This run uses the ASAP7 PDK with modified .lib files. The gates' delay, capacitance and power values were changed, so the results differ from those of the original ASAP7. The other PDK files (.lef, .gds, wire RC) are unchanged.

### src/rtl/params_pkg.sv
// Shared address-width defaults for the MMU page-table-walk path.
package params_pkg;
  localparam int VADDR_WIDTH = 32;
  localparam int PADDR_WIDTH = 32;
endpackage

### src/rtl/ptw_arbiter_if.sv
// Bus bundle between the two TLB requesters, the walker and ptw_arbiter.
// The slave modport is the arbiter's view; master is the surrounding system.
interface ptw_arbiter_if #(
  parameter int VADDR_WIDTH = params_pkg::VADDR_WIDTH,
  parameter int PADDR_WIDTH = params_pkg::PADDR_WIDTH
);
  logic [1:0]               req_i;
  logic [2*VADDR_WIDTH-1:0] vaddr_i;
  logic                     flush_i;
  logic [1:0]               gnt_o;
  logic [1:0]               rsp_valid_o;
  logic                     rsp_error_o;
  logic [PADDR_WIDTH-1:0]   rsp_paddr_o;
  logic                     ptw_req_o;
  logic [VADDR_WIDTH-1:0]   ptw_vaddr_o;
  logic                     ptw_valid_i;
  logic                     ptw_error_i;
  logic [PADDR_WIDTH-1:0]   ptw_paddr_i;
  logic                     busy_o;

  modport slave (
    input  req_i, vaddr_i, flush_i, ptw_valid_i, ptw_error_i, ptw_paddr_i,
    output gnt_o, rsp_valid_o, rsp_error_o, rsp_paddr_o, ptw_req_o, ptw_vaddr_o, busy_o
  );

  modport master (
    output req_i, vaddr_i, flush_i, ptw_valid_i, ptw_error_i, ptw_paddr_i,
    input  gnt_o, rsp_valid_o, rsp_error_o, rsp_paddr_o, ptw_req_o, ptw_vaddr_o, busy_o
  );
endinterface

### src/rtl/ptw_arbiter.sv
// Round-robin arbiter sharing one page-table walker between ITLB (id 0) and DTLB (id 1).
// One walk at a time: IDLE grants, WALK waits WALK_LATENCY cycles, RESP returns one pulse.
module ptw_arbiter #(
  parameter int VADDR_WIDTH  = params_pkg::VADDR_WIDTH,
  parameter int PADDR_WIDTH  = params_pkg::PADDR_WIDTH,
  parameter int WALK_LATENCY = 2
) (
  input  logic         clk_i,
  input  logic         rst_ni,
  ptw_arbiter_if.slave bus
);

  typedef enum logic [1:0] {
    IDLE = 2'd0,
    WALK = 2'd1,
    RESP = 2'd2
  } state_e;

  localparam logic [3:0] CNT_LOAD = 4'(WALK_LATENCY - 1);

  state_e                 state_q;
  logic                   id_q;
  logic                   rr_q;
  logic [3:0]             cnt_q;
  logic [VADDR_WIDTH-1:0] vaddr_q;
  logic                   err_q;
  logic [PADDR_WIDTH-1:0] paddr_q;

  logic                   gnt_valid_d;
  logic                   gnt_id_d;
  logic [VADDR_WIDTH-1:0] req_vaddr_d;
  logic                   cap_err_d;
  logic [PADDR_WIDTH-1:0] cap_paddr_d;
  logic                   rsp_live_d;

  // Arbitration; gated by rst_ni so no grant leaks out while reset is held.
  always_comb begin
    gnt_valid_d = 1'b0;
    gnt_id_d    = 1'b0;
    if (rst_ni && (state_q == IDLE) && !bus.flush_i) begin
      case (bus.req_i)
        2'b01: begin
          gnt_valid_d = 1'b1;
          gnt_id_d    = 1'b0;
        end
        2'b10: begin
          gnt_valid_d = 1'b1;
          gnt_id_d    = 1'b1;
        end
        2'b11: begin
          gnt_valid_d = 1'b1;
          gnt_id_d    = rr_q;
        end
        default: begin
          gnt_valid_d = 1'b0;
          gnt_id_d    = 1'b0;
        end
      endcase
    end else begin
      gnt_valid_d = 1'b0;
      gnt_id_d    = 1'b0;
    end
  end

  // Walker result capture: a missing valid is a timeout fault, faults carry no address.
  always_comb begin
    req_vaddr_d = '0;
    if (gnt_id_d) begin
      req_vaddr_d = bus.vaddr_i[2*VADDR_WIDTH-1:VADDR_WIDTH];
    end else begin
      req_vaddr_d = bus.vaddr_i[VADDR_WIDTH-1:0];
    end
    cap_err_d   = bus.ptw_error_i | ~bus.ptw_valid_i;
    cap_paddr_d = '0;
    if (cap_err_d) begin
      cap_paddr_d = '0;
    end else begin
      cap_paddr_d = bus.ptw_paddr_i;
    end
  end

  // Walk sequencer; rr_q flips on RESP entry so a later flush does not undo fairness.
  always_ff @(posedge clk_i or negedge rst_ni) begin
    if (!rst_ni) begin
      state_q <= IDLE;
      id_q    <= 1'b0;
      rr_q    <= 1'b0;
      cnt_q   <= 4'd0;
      vaddr_q <= '0;
      err_q   <= 1'b0;
      paddr_q <= '0;
    end else begin
      case (state_q)
        IDLE: begin
          if (gnt_valid_d) begin
            state_q <= WALK;
            id_q    <= gnt_id_d;
            vaddr_q <= req_vaddr_d;
            cnt_q   <= CNT_LOAD;
          end
        end
        WALK: begin
          if (bus.flush_i) begin
            state_q <= IDLE;
          end else if (cnt_q == 4'd0) begin
            err_q   <= cap_err_d;
            paddr_q <= cap_paddr_d;
            rr_q    <= ~id_q;
            state_q <= RESP;
          end else begin
            cnt_q <= cnt_q - 4'd1;
          end
        end
        RESP: begin
          state_q <= IDLE;
        end
        default: begin
          state_q <= IDLE;
        end
      endcase
    end
  end

  // A flush in the RESP cycle kills the pulse in that same cycle.
  assign rsp_live_d      = (state_q == RESP) && !bus.flush_i;
  assign bus.gnt_o       = gnt_valid_d ? (gnt_id_d ? 2'b10 : 2'b01) : 2'b00;
  assign bus.rsp_valid_o = rsp_live_d ? (id_q ? 2'b10 : 2'b01) : 2'b00;
  assign bus.rsp_error_o = rsp_live_d ? err_q : 1'b0;
  assign bus.rsp_paddr_o = rsp_live_d ? paddr_q : '0;
  assign bus.ptw_req_o   = (state_q == WALK);
  assign bus.ptw_vaddr_o = (state_q == WALK) ? vaddr_q : '0;
  assign bus.busy_o      = (state_q != IDLE);

endmodule

### src/flat_wrapper.sv
// flat-port wrapper written by rule: the top's interface ports become plain ports
module ptw_arbiter_flat 
#(
  parameter int VADDR_WIDTH  = params_pkg::VADDR_WIDTH,
  parameter int PADDR_WIDTH  = params_pkg::PADDR_WIDTH,
  parameter int WALK_LATENCY = 2
)
  (clk_i, rst_ni, bus_req_i, bus_vaddr_i, bus_flush_i, bus_ptw_valid_i, bus_ptw_error_i, bus_ptw_paddr_i, bus_gnt_o, bus_rsp_valid_o, bus_rsp_error_o, bus_rsp_paddr_o, bus_ptw_req_o, bus_ptw_vaddr_o, bus_busy_o);
  ptw_arbiter_if #(.VADDR_WIDTH(VADDR_WIDTH), .PADDR_WIDTH(PADDR_WIDTH)) bus_i ();
  input  logic clk_i;
  input  logic rst_ni;
  input wire logic [$bits(bus_i.req_i)-1:0] bus_req_i;
  input wire logic [$bits(bus_i.vaddr_i)-1:0] bus_vaddr_i;
  input wire logic [$bits(bus_i.flush_i)-1:0] bus_flush_i;
  input wire logic [$bits(bus_i.ptw_valid_i)-1:0] bus_ptw_valid_i;
  input wire logic [$bits(bus_i.ptw_error_i)-1:0] bus_ptw_error_i;
  input wire logic [$bits(bus_i.ptw_paddr_i)-1:0] bus_ptw_paddr_i;
  output wire logic [$bits(bus_i.gnt_o)-1:0] bus_gnt_o;
  output wire logic [$bits(bus_i.rsp_valid_o)-1:0] bus_rsp_valid_o;
  output wire logic [$bits(bus_i.rsp_error_o)-1:0] bus_rsp_error_o;
  output wire logic [$bits(bus_i.rsp_paddr_o)-1:0] bus_rsp_paddr_o;
  output wire logic [$bits(bus_i.ptw_req_o)-1:0] bus_ptw_req_o;
  output wire logic [$bits(bus_i.ptw_vaddr_o)-1:0] bus_ptw_vaddr_o;
  output wire logic [$bits(bus_i.busy_o)-1:0] bus_busy_o;
  assign bus_i.req_i = bus_req_i;
  assign bus_i.vaddr_i = bus_vaddr_i;
  assign bus_i.flush_i = bus_flush_i;
  assign bus_i.ptw_valid_i = bus_ptw_valid_i;
  assign bus_i.ptw_error_i = bus_ptw_error_i;
  assign bus_i.ptw_paddr_i = bus_ptw_paddr_i;
  assign bus_gnt_o = bus_i.gnt_o;
  assign bus_rsp_valid_o = bus_i.rsp_valid_o;
  assign bus_rsp_error_o = bus_i.rsp_error_o;
  assign bus_rsp_paddr_o = bus_i.rsp_paddr_o;
  assign bus_ptw_req_o = bus_i.ptw_req_o;
  assign bus_ptw_vaddr_o = bus_i.ptw_vaddr_o;
  assign bus_busy_o = bus_i.busy_o;
  ptw_arbiter #(.VADDR_WIDTH(VADDR_WIDTH), .PADDR_WIDTH(PADDR_WIDTH), .WALK_LATENCY(WALK_LATENCY)) u_core (.clk_i(clk_i), .rst_ni(rst_ni), .bus(bus_i));
endmodule
### config.mk
export PLATFORM = asap7
export DESIGN_NAME = ptw_arbiter_flat
export DESIGN_NICKNAME = d
export VERILOG_FILES = /design/src/rtl/params_pkg.sv /design/src/rtl/ptw_arbiter_if.sv /design/src/rtl/ptw_arbiter.sv /design/src/flat_wrapper.sv
export SDC_FILE = /design/constraint.sdc
export NUM_CORES = 1
export LEC_CHECK = 0
export BUFFER_PORTS_ARGS = -buffer_cell BUFx4_ASAP7_75t_R
export CORE_ASPECT_RATIO = 0.6
export CORE_MARGIN = 1.2
export CORE_UTILIZATION = 46
export CORNER = TC
export CTS_BUF_LIST = BUFx8_ASAP7_75t_R
export DETAILED_ROUTE_END_ITERATION = 16
export PLACE_DENSITY = 0.85
export SLEW_MARGIN = 10
export SYNTH_ARGS = -nofsm -noshare
export SYNTH_HDL_FRONTEND = slang
export SYNTH_SLANG_ARGS = --single-unit
export TC_NLDM_LIB_FILES = /design/modified/asap7sc7p5t_AO_RVT_TT_nldm_211120.lib /design/modified/asap7sc7p5t_INVBUF_RVT_TT_nldm_220122.lib /design/modified/asap7sc7p5t_OA_RVT_TT_nldm_211120.lib /design/modified/asap7sc7p5t_SIMPLE_RVT_TT_nldm_211120.lib /design/modified/asap7sc7p5t_SEQ_RVT_TT_nldm_220123.lib
### constraint.sdc
# times in ps, capacitances in fF
create_clock -name clk_i -period 295 [get_ports clk_i]
set_input_delay 88.5 -clock clk_i [delete_from_list [all_inputs] [get_ports clk_i]]
set_output_delay 88.5 -clock clk_i [all_outputs]
set_load 2 [all_outputs]
### asap7_excerpts/config.mk
# Some lines of asap7/config.mk
# The design's config.mk overrides what is set with ?=.
export DONT_USE_CELLS          = *x1p*_ASAP7* *xp*_ASAP7*
export DONT_USE_CELLS          += SDF* ICG*
export IO_PLACER_H             ?= M4
export IO_PLACER_V             ?= M5
export MIN_ROUTING_LAYER       ?= M2
export MIN_CLK_ROUTING_LAYER   ?= M4
export MAX_ROUTING_LAYER       ?= M7
### asap7_excerpts/tech.lef
# Some lines of asap7/lef/asap7_tech_1x_201209.lef
LAYER M2
  TYPE ROUTING ;
  DIRECTION HORIZONTAL ;
  WIDTH 0.018 ;
  PITCH 0.045 0.036 ;
END M2
LAYER M3
  TYPE ROUTING ;
  DIRECTION VERTICAL ;
  PITCH 0.036 ;
  WIDTH 0.018 ;
END M3
LAYER M4
  TYPE ROUTING ;
  DIRECTION HORIZONTAL ;
  PITCH 0.048 ;
  WIDTH 0.024 ;
END M4
LAYER M5
  TYPE ROUTING ;
  DIRECTION VERTICAL ;
  PITCH 0.048 ;
  WIDTH 0.024 ;
END M5
LAYER M6
  TYPE ROUTING ;
  DIRECTION HORIZONTAL ;
  PITCH 0.064 ;
  WIDTH 0.032 ;
END M6
LAYER M7
  TYPE ROUTING ;
  DIRECTION VERTICAL ;
  PITCH 0.064 ;
  WIDTH 0.032 ;
  TYPE ROUTING ;
  DIRECTION VERTICAL ;
END M7
# Some lines of asap7/lef/asap7sc7p5t_28_R_1x_220121a.lef
SITE asap7sc7p5t
  CLASS CORE ;
  SIZE 0.054 BY 0.270 ;
END asap7sc7p5t
### asap7_excerpts/setRC.tcl
# Some lines of asap7/setRC.tcl
# kohm/um and fF/um, for estimates until the routed wires are extracted.
set_layer_rc -layer M2 -resistance 4.62311E-02 -capacitance 1.84542E-01
set_layer_rc -layer M3 -resistance 3.63251E-02 -capacitance 1.53955E-01
set_layer_rc -layer M4 -resistance 2.03083E-02 -capacitance 1.89434E-01
set_layer_rc -layer M5 -resistance 1.93005E-02 -capacitance 1.71593E-01
set_layer_rc -layer M6 -resistance 1.18619E-02 -capacitance 1.76146E-01
set_layer_rc -layer M7 -resistance 1.25311E-02 -capacitance 1.47030E-01
set_wire_rc -signal -resistance 3.23151E-02 -capacitance 1.73323E-01
set_wire_rc -clock -resistance 5.13971E-02 -capacitance 1.44549E-01
### asap7_excerpts/modified/cells.lib
/* modified .lib (not the original values) */
/* An excerpt, not the whole library; the values are the modified ones that the flow read. Cells:
   for some kinds of gate, the type with the most instances after synthesis of the first run. It
   also covers part of the worst setup path after layout of the first run. Some of that path's arcs
   have their delay table, with only the index points near the path's slews and loads. The other
   tables are samples, cut to their first index points. All files have the units and conditions of
   the first. Other cells, attributes and tables are omitted. */
/* /design/modified/asap7sc7p5t_AO_RVT_TT_nldm_211120.lib (modified) */
library (asap7sc7p5t_AO_RVT_TT_nldm_211120) {
  delay_model : table_lookup;
  capacitive_load_unit (1,ff);
  leakage_power_unit : "1pW";
  time_unit : "1ps";
  voltage_unit : "1V";
  nom_voltage : 0.7;
  lu_table_template (delay_template_7x7_x1) {
    variable_1 : input_net_transition;
    variable_2 : total_output_net_capacitance;
  }
  power_lut_template (power_template_7x7_x1) {
    variable_1 : input_transition_time;
    variable_2 : total_output_net_capacitance;
  }
  cell (AO222x2_ASAP7_75t_R) {
    area : 0.17496;
    leakage_power () {
      value : 268.68;
    }
    pin (Y) {
      direction : output;
      function : "(A1 * A2) + (B1 * B2) + (C1 * C2)";
      timing () {
        related_pin : "A1";
        timing_sense : positive_unate;
        timing_type : combinational;
        cell_rise (delay_template_7x7_x1) {
          index_1 ("5, 10");
          index_2 ("1.44, 2.88");
          values ( \
            "20.5942, 23.8325", \
            "21.76, 24.9955" \
          );
        }
      }
      internal_power () {
        related_pin : "C2";
        when : "(!A1 * !A2 * !B1 * !B2 * C1)";
        rise_power (power_template_7x7_x1) {
          index_1 ("5, 10");
          index_2 ("1.44, 2.88");
          values ( \
            "0.139719, 0.145762", \
            "0.137981, 0.143745" \
          );
        }
      }
    }
    pin (A1) {
      direction : input;
      capacitance : 0.657551;
    }
    pin (A2) {
      direction : input;
      capacitance : 0.617599;
    }
    pin (B1) {
      direction : input;
      capacitance : 0.653278;
    }
    pin (B2) {
      direction : input;
      capacitance : 0.598855;
    }
    pin (C1) {
      direction : input;
      capacitance : 0.706973;
    }
    pin (C2) {
      direction : input;
      capacitance : 0.654944;
    }
  }
}
/* /design/modified/asap7sc7p5t_INVBUF_RVT_TT_nldm_220122.lib (modified) */
library (asap7sc7p5t_INVBUF_RVT_TT_nldm_211120) {
  lu_table_template (delay_template_7x7_x1) {
    variable_1 : input_net_transition;
    variable_2 : total_output_net_capacitance;
  }
  cell (BUFx2_ASAP7_75t_R) {
    area : 0.0729;
    leakage_power () {
      value : 302.866;
    }
    pin (Y) {
      direction : output;
      function : "A";
    }
    pin (A) {
      direction : input;
      capacitance : 0.726619;
    }
  }
  cell (BUFx6f_ASAP7_75t_R) {
    area : 0.1458;
    pin (Y) {
      direction : output;
      function : "A";
      timing () {
        related_pin : "A";
        timing_sense : positive_unate;
        timing_type : combinational;
        cell_rise (delay_template_7x7_x1) {
          index_1 ("10, 20");
          index_2 ("2.88, 5.76");
          values ( \
            "15.2705, 17.5179", \
            "18.3447, 20.5829" \
          );
        }
        cell_fall (delay_template_7x7_x1) {
          index_1 ("10, 20, 40");
          index_2 ("5.76, 11.52");
          values ( \
            "18.5407, 22.0443", \
            "21.8354, 25.3394", \
            "27.5301, 31.1559" \
          );
        }
      }
    }
    pin (A) {
      direction : input;
      capacitance : 1.6359;
    }
  }
  cell (INVx1_ASAP7_75t_R) {
    area : 0.04374;
    leakage_power () {
      value : 91.0627;
    }
    pin (Y) {
      direction : output;
      function : "!A";
    }
    pin (A) {
      direction : input;
      capacitance : 0.905095;
    }
  }
  cell (INVx3_ASAP7_75t_R) {
    area : 0.0729;
    pin (Y) {
      direction : output;
      function : "!A";
      timing () {
        related_pin : "A";
        timing_sense : negative_unate;
        timing_type : combinational;
        cell_fall (delay_template_7x7_x1) {
          index_1 ("40, 80");
          index_2 ("1.44, 2.88");
          values ( \
            "10.3565, 13.796", \
            "13.3736, 18.1686" \
          );
        }
      }
    }
    pin (A) {
      direction : input;
      capacitance : 2.57962;
    }
  }
}
/* /design/modified/asap7sc7p5t_OA_RVT_TT_nldm_211120.lib (modified) */
library (asap7sc7p5t_OA_RVT_TT_nldm_211120) {
  lu_table_template (delay_template_7x7_x1) {
    variable_1 : input_net_transition;
    variable_2 : total_output_net_capacitance;
  }
  cell (OAI21x1_ASAP7_75t_R) {
    area : 0.11664;
    leakage_power () {
      value : 229.739;
    }
    pin (Y) {
      direction : output;
      function : "(!A1 * !A2) + (!B)";
      timing () {
        related_pin : "A1";
        timing_sense : negative_unate;
        timing_type : combinational;
        cell_rise (delay_template_7x7_x1) {
          index_1 ("5, 10, 20");
          index_2 ("0.72, 1.44");
          values ( \
            "9.09181, 11.5996", \
            "10.4268, 12.9598", \
            "13.1958, 15.8602" \
          );
        }
      }
    }
    pin (A1) {
      direction : input;
      capacitance : 1.60186;
    }
    pin (A2) {
      direction : input;
      capacitance : 1.3716;
    }
    pin (B) {
      direction : input;
      capacitance : 1.80099;
    }
  }
}
/* /design/modified/asap7sc7p5t_SIMPLE_RVT_TT_nldm_211120.lib (modified) */
library (asap7sc7p5t_SIMPLE_RVT_TT_nldm_211120) {
  lu_table_template (delay_template_7x7_x1) {
    variable_1 : input_net_transition;
    variable_2 : total_output_net_capacitance;
  }
  power_lut_template (power_template_7x7_x1) {
    variable_1 : input_transition_time;
    variable_2 : total_output_net_capacitance;
  }
  cell (AND3x1_ASAP7_75t_R) {
    area : 0.08748;
    leakage_power () {
      value : 121.92;
    }
    pin (Y) {
      direction : output;
      function : "(A * B * C)";
      timing () {
        related_pin : "A";
        timing_sense : positive_unate;
        timing_type : combinational;
        cell_rise (delay_template_7x7_x1) {
          index_1 ("5, 10, 20");
          index_2 ("0.72, 1.44, 2.88");
          values ( \
            "18.6177, 21.8328, 27.3311", \
            "19.7192, 22.9744, 28.4095", \
            "22.1553, 25.317, 30.8057" \
          );
        }
      }
      internal_power () {
        related_pin : "C";
        rise_power (power_template_7x7_x1) {
          index_1 ("5, 10, 20");
          index_2 ("0.72, 1.44");
          values ( \
            "0.0836503, 0.0872993", \
            "0.0808996, 0.0843813", \
            "0.0768442, 0.0800032" \
          );
        }
      }
    }
    pin (A) {
      direction : input;
      capacitance : 0.666423;
    }
    pin (B) {
      direction : input;
      capacitance : 0.624907;
    }
    pin (C) {
      direction : input;
      capacitance : 0.624088;
    }
  }
  cell (NAND2x1_ASAP7_75t_R) {
    area : 0.08748;
    leakage_power () {
      value : 151.451;
    }
    pin (Y) {
      direction : output;
      function : "(!A) + (!B)";
      timing () {
        related_pin : "A";
        timing_sense : negative_unate;
        timing_type : combinational;
        cell_rise (delay_template_7x7_x1) {
          index_1 ("5, 10, 20");
          index_2 ("0.72, 1.44, 2.88");
          values ( \
            "10.0658, 12.9411, 18.5491", \
            "11.7297, 14.6994, 20.2887", \
            "15.2782, 18.1919, 23.8505" \
          );
        }
      }
    }
    pin (A) {
      direction : input;
      capacitance : 1.30704;
    }
    pin (B) {
      direction : input;
      capacitance : 1.30724;
    }
  }
  cell (NOR2x1_ASAP7_75t_R) {
    area : 0.08748;
    leakage_power () {
      value : 90.2691;
    }
    pin (Y) {
      direction : output;
      function : "(!A * !B)";
    }
    pin (A) {
      direction : input;
      capacitance : 1.14155;
    }
    pin (B) {
      direction : input;
      capacitance : 1.15959;
    }
  }
  cell (NOR2x2_ASAP7_75t_R) {
    area : 0.1458;
    pin (Y) {
      direction : output;
      function : "(!A * !B)";
      timing () {
        related_pin : "B";
        timing_sense : negative_unate;
        timing_type : combinational;
        cell_rise (delay_template_7x7_x1) {
          index_1 ("20, 40");
          index_2 ("1.44, 2.88");
          values ( \
            "13.2982, 17.1307", \
            "16.9303, 21.9304" \
          );
        }
      }
    }
    pin (A) {
      direction : input;
      capacitance : 2.2011;
    }
    pin (B) {
      direction : input;
      capacitance : 2.33795;
    }
  }
  cell (OR3x2_ASAP7_75t_R) {
    area : 0.10206;
    pin (Y) {
      direction : output;
      function : "(A) + (B) + (C)";
      timing () {
        related_pin : "B";
        timing_sense : positive_unate;
        timing_type : combinational;
        cell_fall (delay_template_7x7_x1) {
          index_1 ("10, 20");
          index_2 ("2.88, 5.76");
          values ( \
            "34.8222, 40.6454", \
            "36.9118, 42.7471" \
          );
        }
      }
    }
    pin (A) {
      direction : input;
      capacitance : 0.786642;
    }
    pin (B) {
      direction : input;
      capacitance : 0.732979;
    }
    pin (C) {
      direction : input;
      capacitance : 0.772025;
    }
  }
  cell (OR5x2_ASAP7_75t_R) {
    area : 0.13122;
    leakage_power () {
      value : 149.514;
    }
    pin (Y) {
      direction : output;
      function : "(A) + (B) + (C) + (D) + (E)";
    }
    pin (A) {
      direction : input;
      capacitance : 0.68775;
    }
    pin (B) {
      direction : input;
      capacitance : 0.624406;
    }
    pin (C) {
      direction : input;
      capacitance : 0.621953;
    }
    pin (D) {
      direction : input;
      capacitance : 0.623972;
    }
    pin (E) {
      direction : input;
      capacitance : 0.673237;
    }
  }
  cell (TIEHIx1_ASAP7_75t_R) {
    area : 0.04374;
    leakage_power () {
      value : 0.955748;
    }
    pin (H) {
      direction : output;
      function : "1";
    }
  }
}
/* /design/modified/asap7sc7p5t_SEQ_RVT_TT_nldm_220123.lib (modified) */
library (asap7sc7p5t_SEQ_RVT_TT_nldm_220123) {
  lu_table_template (delay_template_7x7) {
    variable_1 : input_net_transition;
    variable_2 : total_output_net_capacitance;
  }
  power_lut_template (passive_power_template_7x1) {
    variable_1 : input_transition_time;
  }
  cell (DFFASRHQNx1_ASAP7_75t_R) {
    area : 0.37908;
    leakage_power () {
      value : 554.026;
    }
    pin (QN) {
      direction : output;
      function : "IQN";
      timing () {
        related_pin : "CLK";
        timing_sense : non_unate;
        timing_type : rising_edge;
        cell_rise (delay_template_7x7) {
          index_1 ("10, 20");
          index_2 ("2.88, 5.76");
          values ( \
            "71.4015, 86.4971", \
            "75.0005, 90.0908" \
          );
        }
      }
    }
    pin (CLK) {
      direction : input;
      capacitance : 0.532334;
      internal_power () {
        when : "(!D * !RESETN * !SETN * !QN)";
        rise_power (passive_power_template_7x1) {
          index_1 ("5, 10");
          values ( \
            "0.261674, 0.258826" \
          );
        }
      }
    }
    pin (D) {
      direction : input;
      capacitance : 0.645931;
    }
    pin (RESETN) {
      direction : input;
      capacitance : 0.850758;
    }
    pin (SETN) {
      direction : input;
      capacitance : 1.24137;
    }
    ff (IQN,IQNN) {
      clear : "!SETN";
      clocked_on : "CLK";
      next_state : "!D";
      preset : "!RESETN";
    }
  }
}
The following results are with the modified .lib, not the original.
**Use of the excerpt's cells after synthesis of the first run**

Cells by type:

| cell type | count | total area (um^2) |
|---|---|---|
| DFFASRHQNx1 | 73 | 27.673 |
| INVx1 | 73 | 3.193 |
| AND3x1 | 67 | 5.861 |
| NOR2x1 | 38 | 3.324 |
| AO222x2 | 32 | 5.599 |
| BUFx2 | 21 | 1.531 |
| BUFx6f | 6 | 0.875 |
| NAND2x1 | 4 | 0.350 |
| OAI21x1 | 3 | 0.350 |
| NOR2x2 | 1 | 0.146 |
| OR5x2 | 1 | 0.131 |
| INVx3 | 1 | 0.073 |
| TIEHIx1 | 1 | 0.044 |
| other types (18) | 59 | 6.444 |
| total | 380 | 55.594 |

**Slew, load and delay along the final worst setup path of the first run**

Loads are pin plus wire capacitance. Wire resistance can move a delay away from a plain table lookup.

- Kind: reg2out
- Launch clock arrival: 50.5 ps

Arc by arc:

| cell type | arc | edges | input wire delay (ps) | slew at the input (ps) | fanout | load capacitance (fF) | arc delay (ps) | output arrival (ps) |
|---|---|---|---|---|---|---|---|---|
| DFFASRHQNx1 | CLK -> QN | rise -> rise | 0.0 | 14.6 | 2 | 3.47 | 76.1 | 126.6 |
| INVx3 | A -> Y | rise -> fall | 0.1 | 48.2 | 2 | 2.71 | 14.1 | 140.9 |
| OR3x2 | B -> Y | fall -> fall | 0.3 | 16.0 | 3 | 4.82 | 39.8 | 180.9 |
| BUFx6f | A -> Y | fall -> fall | 0.4 | 24.3 | 3 | 10.44 | 25.2 | 206.5 |
| BUFx12f | A -> Y | fall -> fall | 0.7 | 17.3 | 7 | 17.67 | 21.5 | 228.8 |
| NOR2x2 | B -> Y | fall -> rise | 4.5 | 21.8 | 1 | 1.74 | 14.4 | 247.6 |
| BUFx6f | A -> Y | rise -> rise | 0.1 | 18.6 | 1 | 2.17 | 17.3 | 265.1 |

- Arrival time: 265.3 ps
- Data required time: 206.5 ps
- Slack: -58.8 ps

The following results are with the modified .lib, not the original.
==> impl_metrics.env, run 1 <==
export IMPL_outcome="finished with violations"
export IMPL_violations="setup timing"
export IMPL_hold_slack_ps=59.1
export IMPL_grt_busiest_layer="M2"
export IMPL_hpwlAfterDp_um=1100
export IMPL_post_route_period_util_pct=120
export IMPL_cts_max_path_buffers=2
export IMPL_cts_tree="built"
export IMPL_cts_root_buf="BUFx8"
export IMPL_grt_first_pass_wirelength_um=2500
export IMPL_fill_cells=548
export IMPL_track_usage_pct=10.7
export IMPL_crit_start="u_core.state_q[0]"
export IMPL_seq_area_frac_synth_pct=49.8
export IMPL_syn_to_final_growth_pct=59.2
export IMPL_ant_nets=0
export IMPL_rrSetupSlack_ps=10
export IMPL_seqCellArea_sq_um=27.7
export IMPL_p_leak_nw=171
export IMPL_powerDensity_nw_per_um2=16000
export IMPL_maxCapViolCount=0
export IMPL_synth_area_sq_um=55.6
export IMPL_synth_compound_area_share_pct=18.3
export IMPL_synth_cell_types=31
export IMPL_ios=174
export IMPL_slew_limit_headroom_pct=59.0
export IMPL_slew_viol_final=0
export IMPL_rsz0062_at_grt="yes"
export IMPL_crit_buf_inv=4
export IMPL_crit_type="register to output port"
export IMPL_multiInputGateArea_sq_um=23.9
export IMPL_drc=0
export IMPL_grt_pass1_vias=4783
export IMPL_crit_path_start_kind="register"
export IMPL_initial_core_util_pct=48.5
export IMPL_core_sq_um=115
export IMPL_finalClockSkew_ps=2.63
export IMPL_power_total_mw=1.41
export IMPL_cp_max_fo=7
export IMPL_dieArea_sq_um=181
export IMPL_synth_comb_area_leader="simple AND/OR/NAND/NOR gates"
export IMPL_yosys_area_share_simple_pct=19.8
export IMPL_avgSynthCellArea_sq_um=0.146
export IMPL_numCtsBuffers=9
export IMPL_gp_congestion=0.564
export IMPL_synthAdderAreaFrac_pct=0
export IMPL_worst_slew_pin_transition_ps=131
export IMPL_rows=30
export IMPL_seq_power_share_pct=37.2
export IMPL_r2r_start="u_core.state_q[0]"
export IMPL_setup_viol=71
export IMPL_drt_total_wl_um=1610
export IMPL_m3_usage_pct=20.0
export IMPL_final_hold_violation_count=0
export IMPL_min_from="bus_vaddr_i[52]"
export IMPL_dpl_worst_slack_ps=-35.3
export IMPL_htree_levels=3
export IMPL_swShare_pct=32.9
export IMPL_critPathCaptureType="output port"
export IMPL_slowest_delay_ps=76
export IMPL_path_cells="INVx3 -> OR3x2 -> BUFx6f -> BUFx12f -> NOR2x2 -> BUFx6f"
export IMPL_ys_ff_latch=73
export IMPL_critPathArrivalTime_ps=265
export IMPL_min_path_type="input pin to register"
export IMPL_clock_sinks=73
export IMPL_crit_family="buffers and inverters"
export IMPL_cts_hold_buf=0
export IMPL_synth_xor_area_share_pct=0
export IMPL_ir_drop_mv=6.55
export IMPL_p_sw_uw=465
export IMPL_syn_instance_count=380
export IMPL_portBuffers=173
export IMPL_nets=748
export IMPL_cpMostUsedCell="BUFx6f"
export IMPL_clk_pin_slew_ps=17
export IMPL_die_x_um=16.6
export IMPL_intPower_uw=947
export IMPL_setup_ws_ps=-58.8
export IMPL_grt_max_degree=74
export IMPL_die_y_um=10.9
export IMPL_cpMaxStageDelayCell="DFFASRHQNx1"
export IMPL_p_clk_share_pct=24.1
export IMPL_post_drt_wl_per_cell_um=2.27
export IMPL_instances_no_fill=710
export IMPL_n_antenna_cell=0
export IMPL_num_vias=4896
export IMPL_synth_warnings=1
export IMPL_viasPerCell=6.90
export IMPL_grt_overflow_total=0
export IMPL_fmax_ghz=2.83
export IMPL_drive_gt1_share_pct=53.4
export IMPL_layout_min_cycle_time_ps=354
export IMPL_placedCellCount=674
export IMPL_use_m4_pct=3.67
export IMPL_crit_required_ps=207
export IMPL_combPwrFrac_pct=38.7
export IMPL_drtIter0Drc=110
export IMPL_clk_latency_ps=51
export IMPL_drtPass1Iterations=4
export IMPL_grt_use_m2_pct=23.7
[routing by layer]
metal	wire length [um]	share of wire, %	up-vias
M7	0	0	-
M6	0	0	0
M5	125	7.8	0
M4	194	12	135
M3	745	46	441
M2	545	34	2573
M1	-	-	1747
[kinds of logic after synthesis]
group | Yosys count
compound gates | 75
simple gates | 122
other cells | 1
flops | 73
buf+inv | 109
[cell type report]
| class | instances | area share [%] |
|---|---|---|
| Clock inverter | 4 | 0.280 |
| Timing Repair Buffer | 215 | 29.6 |
| Tap cell | 60 | 1.98 |
| Clock buffer | 12 | 2.37 |
| Multi-Input combinational cell | 197 | 27.0 |
| Tie cell | 73 | 3.61 |
| Inverter | 76 | 3.89 |
| Sequential cell | 73 | 31.3 |
[repair_timing]
action / 4_1_cts / 5_1_grt
setup buffers: 8 / 2
endpoints found under the setup margin: 72 / 92
cloned: 11 / 2
pin swaps: 8 / 13
gates resized for setup: 147 / 17
endpoints found under the hold margin: 0 / 0
[path summary, 6_finish.rpt]
kind | end | cells past startpoint
worst max register to register | u_core.vaddr_q[6] | 6
worst min-delay path | u_core.vaddr_q[20] | 2
max in group asynchronous | u_core.paddr_q[30] | 3
worst min register to register | u_core.err_q | 1
min in group asynchronous | u_core.vaddr_q[3] | 3
worst max-delay path | bus_rsp_paddr_o[4] | 6
[through the flow]
step,util [%],setup TNS [ps],area (sq um)
floorplan,-,-90.5,61.4
global placement,69.0,-1451,79.1
detailed placement,69.0,-1608,79.1
CTS,76.4,-3184,87.6
global route,77.2,-3587,88.5
finish,77.2,-3089,88.5
[sequential cells by signal, indices dropped and copies added, names as in the netlist]
register and count:
u_core.cnt_q 4, u_core.err_q 1, u_core.id_q 1, u_core.paddr_q 32, u_core.rr_q 1, u_core.state_q 2, u_core.vaddr_q 32
[placed cells by master (no fill, tap or decap), types with 10 or more instances in the layout]
master       instances
BUFx6f              54
NOR2x2              35
AO222x2             32
AND3x1              63
BUFx3               12
DFFASRHQNx1         73
BUFx12f             10
BUFx8               12
AO21x2              28
TIEHIx1             73
INVx1               72
BUFx4              109
BUFx4f              30
[synthesized netlist by cell type]
master,count,area [sq um]
AND3x1,67,5.86
INVx1,73,3.19
AO221x1,1,0.146
AND2x2,2,0.175
NOR2x2,1,0.146
OR5x2,1,0.131
AOI21x1,3,0.350
AO211x2,1,0.233
TIEHIx1,1,0.0437
AO222x2,32,5.60
INVx3,1,0.0729
INVx2,1,0.0583
OR4x1,1,0.102
NAND2x2,2,0.292
NAND2x1,4,0.350
AO21x1,5,0.437
DFFASRHQNx1,73,27.7
AND4x1,2,0.204
OA21x2,2,0.204
OR3x1,1,0.0875
AO21x2,28,2.86
BUFx6f,6,0.875
OR5x1,1,0.117
BUFx2,21,1.53
OR2x2,1,0.0875
OAI21x1,3,0.350
BUFx12f,2,0.525
NOR2x1,38,3.32
INVx5,1,0.102
BUFx3,4,0.350
AND5x1,1,0.117
[power groups by stage]
| stage | Sequential (mW) | Combinational (mW) | Clock, mW |
|---|---|---|---|
| 5_1_grt | 0.531 | 0.567 | 0.353 |
| 2_1_floorplan | 0.521 | 0.312 | 0 |
| 4_1_cts | 0.525 | 0.536 | 0.342 |
| 3_3_place_gp | 0.526 | 0.464 | 0 |
| 6_report | 0.525 | 0.547 | 0.340 |
| 3_5_place_dp | 0.526 | 0.472 | 0 |
Power figures use the tool's default switching activity.
==> inputs of run 2 (changes only) <==
--- a/config.mk
+++ b/config.mk
@@ -8,11 +8,11 @@
 export BUFFER_PORTS_ARGS = -buffer_cell BUFx4_ASAP7_75t_R
 export CORE_ASPECT_RATIO = 0.6
 export CORE_MARGIN = 1.2
-export CORE_UTILIZATION = 46
+export CORE_UTILIZATION = 40
 export CORNER = TC
 export CTS_BUF_LIST = BUFx8_ASAP7_75t_R
 export DETAILED_ROUTE_END_ITERATION = 16
-export PLACE_DENSITY = 0.85
+export PLACE_DENSITY = 0.77
 export SLEW_MARGIN = 10
 export SYNTH_ARGS = -nofsm -noshare
 export SYNTH_HDL_FRONTEND = slang
The following results are with the modified .lib, not the original.
==> impl_metrics.env, run 2 (same netlist as run 1, synthesis figures left out) <==
export IMPL_crit_buf_inv=3
export IMPL_cts_hold_buf=0
export IMPL_clk_latency_ps=52
export IMPL_viasPerCell=6.72
export IMPL_outcome="finished with violations"
export IMPL_worst_path_stages=5
export IMPL_nets=741
export IMPL_placedCellCount=681
export IMPL_crit_start="u_core.state_q[0]"
export IMPL_path_cells="INVx3 -> OR3x2 -> BUFx10 -> NOR2x2 -> BUFx4"
export IMPL_crit_type="register to output port"
export IMPL_drc=0
export IMPL_power_total_mw=1.37
export IMPL_clock_sinks=73
export IMPL_hpwlAfterDp_um=1120
export IMPL_ant_nets=0
export IMPL_rows=33
export IMPL_die_x_um=17.6
export IMPL_grt_first_pass_wirelength_um=2340
export IMPL_min_from="bus_vaddr_i[40]"
export IMPL_dpl_worst_slack_ps=-36.4
export IMPL_critPathCaptureType="output port"
export IMPL_fmax_ghz=2.83
export IMPL_setup_viol=83
export IMPL_setup_tns_final_ps=-3574
export IMPL_reg_top3="u_core.paddr_q: 32 flops, u_core.vaddr_q: 32 flops, u_core.cnt_q: 4 flops"
export IMPL_crit_required_ps=207
export IMPL_syn_to_final_growth_pct=52.1
export IMPL_die_y_um=11.5
export IMPL_initial_core_util_pct=41.1
export IMPL_maxCapViolCount=0
export IMPL_drtIter0Drc=104
export IMPL_min_path_type="input pin to register"
export IMPL_core_sq_um=135
export IMPL_r2r_cells=7
export IMPL_layout_commonest_cell="BUFx4"
export IMPL_ios=174
export IMPL_violations="setup timing"
export IMPL_slew_limit_headroom_pct=55.7
export IMPL_cpMaxStageDelayCell="DFFASRHQNx1"
export IMPL_critPathArrivalTime_ps=265
export IMPL_clk_pin_slew_ps=16
export IMPL_grt_pass1_vias=4677
export IMPL_dieArea_sq_um=203
export IMPL_fill_cells=692
export IMPL_cts_max_path_buffers=2
export IMPL_numCtsBuffers=9
export IMPL_setup_ws_ps=-58.9
export IMPL_powerDensity_nw_per_um2=16200
export IMPL_drt_total_wl_um=1520
export IMPL_p_leak_nw=146
export IMPL_grt_max_degree=74
export IMPL_gp_congestion=0.547
export IMPL_htree_levels=3
export IMPL_portBuffers=173
export IMPL_grt_overflow_total=0
export IMPL_drive_gt1_share_pct=51.5
export IMPL_ir_drop_mv=5.01
export IMPL_hold_depth=2
export IMPL_crit_family="flip-flops"
export IMPL_final_cell_mix="BUFx4 (157), INVx1 (74), DFFASRHQNx1 (73), TIEHIx1 (73), AND3x1 (65)"
export IMPL_track_usage_pct=9.04
export IMPL_finalClockSkew_ps=3.16
export IMPL_post_route_period_util_pct=120
export IMPL_cp_max_fo=11
export IMPL_cts_tree="built"
export IMPL_post_drt_wl_per_cell_um=2.15
export IMPL_r2r_start="u_core.state_q[0]"
export IMPL_drtPass1Iterations=2
export IMPL_slew_viol_final=0
export IMPL_rsz0062_at_grt="yes"
export IMPL_cts_root_buf="BUFx8"
export IMPL_worst_slew_pin_transition_ps=142
export IMPL_instances_no_fill=709
export IMPL_slowest_delay_ps=76
export IMPL_num_vias=4764
export IMPL_crit_path_start_kind="register"
export IMPL_n_antenna_cell=0
export IMPL_layout_min_cycle_time_ps=354
export IMPL_rrSetupSlack_ps=-21
export IMPL_final_hold_violation_count=0
-- run 2: path summary, 6_finish.rpt --
check / to
min in group asynchronous: u_core.vaddr_q[3]
worst max register to register: u_core.cnt_q[0]
max in group asynchronous: u_core.paddr_q[11]
worst max-delay path: bus_rsp_paddr_o[26]
worst min-delay path: u_core.vaddr_q[8]
worst min register to register: u_core.err_q
-- run 2: layer usage --
layer | track usage, % | wire length (um) | up-vias
M3 | 17.0 | 682 | 403
M2 | 19.6 | 530 | 2495
M7 | 0 | 0 | -
M4 | 3.22 | 171 | 133
M5 | 4.92 | 139 | 0
M6 | 0 | 0 | 0
M1 | - | - | 1733
-- run 2: where the power goes --
group          internal [mW]  switching, mW
clock network          0.217          0.118
registers              0.414          0.107
logic                  0.293          0.220
-- run 2: timing repair --
action | in CTS | in global routing
setup endpoints to repair | 71 | 104
setup buffers | 2 | 4
cloned | 5 | 2
gates resized for setup | 40 | 24
pin swaps | 2 | 9
-- run 2: cell type report --
cell class | count | area, sq um | area share (%)
flip-flops and latches | 73 | 27.7 | 32.7
multi-input cells | 197 | 23.4 | 27.7
repair buffers | 208 | 22.6 | 26.8
inverters | 76 | 3.44 | 4.07
tie cells | 73 | 3.19 | 3.78
clock buffers | 12 | 2.10 | 2.48
well taps | 66 | 1.92 | 2.28
clock inverters | 4 | 0.204 | 0.241
-- run 2: stage by stage --
stage,area (sq um),util (%),hold slack (ps)
floorplan,61.4,-,60.9
global placement,79.3,58.6,62.8
detailed placement,79.3,58.6,63.4
CTS,83.4,61.7,58.8
global route,84.6,62.6,57.2
finish,84.6,62.6,59.8
==> inputs of run 3 (changes only) <==
--- a/config.mk
+++ b/config.mk
@@ -6,13 +6,16 @@
 export NUM_CORES = 1
 export LEC_CHECK = 0
 export BUFFER_PORTS_ARGS = -buffer_cell BUFx4_ASAP7_75t_R
+export CELL_PAD_IN_SITES_DETAIL_PLACEMENT = 2
+export CELL_PAD_IN_SITES_GLOBAL_PLACEMENT = 2
 export CORE_ASPECT_RATIO = 0.6
 export CORE_MARGIN = 1.2
-export CORE_UTILIZATION = 40
+export CORE_UTILIZATION = 29
 export CORNER = TC
 export CTS_BUF_LIST = BUFx8_ASAP7_75t_R
 export DETAILED_ROUTE_END_ITERATION = 16
-export PLACE_DENSITY = 0.77
+export PLACE_DENSITY = 0.86
+export SETUP_SLACK_MARGIN = 20.0
 export SLEW_MARGIN = 10
 export SYNTH_ARGS = -nofsm -noshare
 export SYNTH_HDL_FRONTEND = slang
The following results are with the modified .lib, not the original.
==> impl_metrics.env, run 3 (same netlist as run 1, synthesis figures left out) <==
export IMPL_grt_first_pass_wirelength_um=2880
export IMPL_dieArea_sq_um=266
export IMPL_placed_cell_area_sq_um=80.2
export IMPL_die_x_um=20.3
export IMPL_cts_max_path_buffers=2
export IMPL_final_area_sq_um=88.8
export IMPL_p_leak_nw=168
export IMPL_p_clk_share_pct=21.4
export IMPL_finalClockSkew_ps=2.88
export IMPL_seq_power_share_pct=38.1
export IMPL_post_route_period_util_pct=122
export IMPL_htree_levels=3
export IMPL_slowest_delay_ps=78
export IMPL_crit_buf_inv=4
export IMPL_crit_type="register to output port"
export IMPL_slew_limit_headroom_pct=59.6
export IMPL_final_hold_violation_count=0
export IMPL_fmax_ghz=2.77
export IMPL_outcome="finished with violations"
export IMPL_grt_overflow_total=0
export IMPL_clk_pin_slew_ps=17
export IMPL_viasPerCell=6.80
export IMPL_intPower_uw=903
export IMPL_cp_max_fo=6
export IMPL_critPathArrivalTime_ps=272
export IMPL_cpMaxStageDelayCell="DFFASRHQNx1"
export IMPL_critPathCaptureType="output port"
export IMPL_gp_congestion=0.560
export IMPL_core_sq_um=188
export IMPL_cts_hold_buf=0
export IMPL_crit_required_ps=207
export IMPL_nets=754
export IMPL_p_sw_uw=479
export IMPL_swShare_pct=34.6
export IMPL_ant_nets=0
export IMPL_slew_viol_final=0
export IMPL_layout_min_cycle_time_ps=361
export IMPL_ios=174
export IMPL_rsz0062_at_grt="yes"
export IMPL_violations="setup timing"
export IMPL_setup_ws_ps=-65.7
export IMPL_track_usage_pct=8.64
export IMPL_cts_root_buf="BUFx8"
export IMPL_powerDensity_nw_per_um2=15600
export IMPL_path_cells="INVx3 -> BUFx3 -> BUFx12f -> OR5x2 -> NOR2x2 -> BUFx6f"
export IMPL_clk_latency_ps=52
export IMPL_grt_pass1_vias=5054
export IMPL_setup_viol=103
export IMPL_final_cell_mix="BUFx4 (116), DFFASRHQNx1 (73), TIEHIx1 (73), INVx1 (71), AND3x1 (66)"
export IMPL_die_y_um=13.1
export IMPL_maxCapViolCount=0
export IMPL_post_drt_wl_per_cell_um=2.63
export IMPL_rows=39
export IMPL_layout_commonest_cell="BUFx4"
export IMPL_combPwrFrac_pct=40.5
export IMPL_crit_family="flip-flops"
export IMPL_crit_path_start_kind="register"
export IMPL_num_vias=4986
export IMPL_n_antenna_cell=0
export IMPL_grt_max_degree=74
export IMPL_drt_total_wl_um=1930
export IMPL_portBuffers=173
export IMPL_cts_tree="built"
export IMPL_initial_core_util_pct=29.6
export IMPL_drive_gt1_share_pct=53.7
export IMPL_drtIter0Drc=106
export IMPL_hpwlAfterDp_um=1310
export IMPL_reg_top3="u_core.paddr_q: 32 flops, u_core.vaddr_q: 32 flops, u_core.cnt_q: 4 flops"
export IMPL_drtPass1Iterations=3
export IMPL_worst_slew_pin_transition_ps=129
export IMPL_syn_to_final_growth_pct=59.7
export IMPL_clock_sinks=73
export IMPL_drc=0
export IMPL_numCtsBuffers=9
export IMPL_min_path_type="input pin to register"
export IMPL_ir_drop_mv=4.37
export IMPL_setup_tns_final_ps=-4005
run 3: cell count changes in the layout (fill, tap and decap cells not counted), sizes merged:
| cell | delta |
|---|---|
| BUF | +9 |
| INV | +3 |
run 3: final timing paths:
path	slack, ps	depth (start not counted)	endpoint	startpoint
max in group asynchronous	167	3	u_core.cnt_q[3]	rst_ni
min reg2reg	66	1	u_core.cnt_q[3]	u_core.cnt_q[3]
max	-66	6	bus_gnt_o[0]	u_core.state_q[0]
min in group asynchronous	88	3	u_core.rr_q	rst_ni
min	59	2	u_core.vaddr_q[20]	bus_vaddr_i[52]
max reg2reg	-10	9	u_core.vaddr_q[11]	u_core.state_q[0]
run 3: layer usage:
metal  GRT usage (%)  wire length, um  up-vias
M5              3.22              102        0
M3              16.4              893      353
M4              3.65              201      114
M2              19.2              734     2761
M1                 -                -     1758
M7                 0                0        -
M6                 0                0        0
run 3: stage by stage:
step                      utilization (%)  std cells  total power [mW]  hold WS (ps)  worst slack (ps)
after floorplan                         -        452             0.838          62.7             -10.8
final                                47.3        733              1.38          59.5             -65.7
after global routing                 47.3        733              1.43          55.5             -74.7
after global placement               42.8        696             0.997          66.1             -43.7
after CTS                            46.6        728              1.36          56.9             -69.5
after detailed placement             42.8        696              1.01          65.8             -46.5
run 3: timing repair:
item	4_1_cts	5_1_grt
pin swaps	9	7
cloned	9	2
gates resized for setup	140	17
hold endpoints to repair	0	0
setup buffers	8	3
setup endpoints to repair	109	133
run 3: power by group through the flow:
stage	Sequential (mW)	Clock, mW	Combinational, mW
6_report	0.527	0.295	0.560
5_1_grt	0.534	0.311	0.583
4_1_cts	0.528	0.300	0.536
3_5_place_dp	0.531	0	0.478
3_3_place_gp	0.529	0	0.467
2_1_floorplan	0.524	0	0.314
run 3: layout make-up:
type / instances / area [sq um]
flip-flops and latches: 73 / 27.7
repair buffers: 220 / 26.4
clock inverters: 6 / 0.379
well taps: 78 / 2.27
multi-input cells: 197 / 23.6
repair inverters: 1 / 0.0875
clock buffers: 9 / 1.57
tie cells: 73 / 3.19
fillers: 1189 / 98.9
inverters: 76 / 3.56
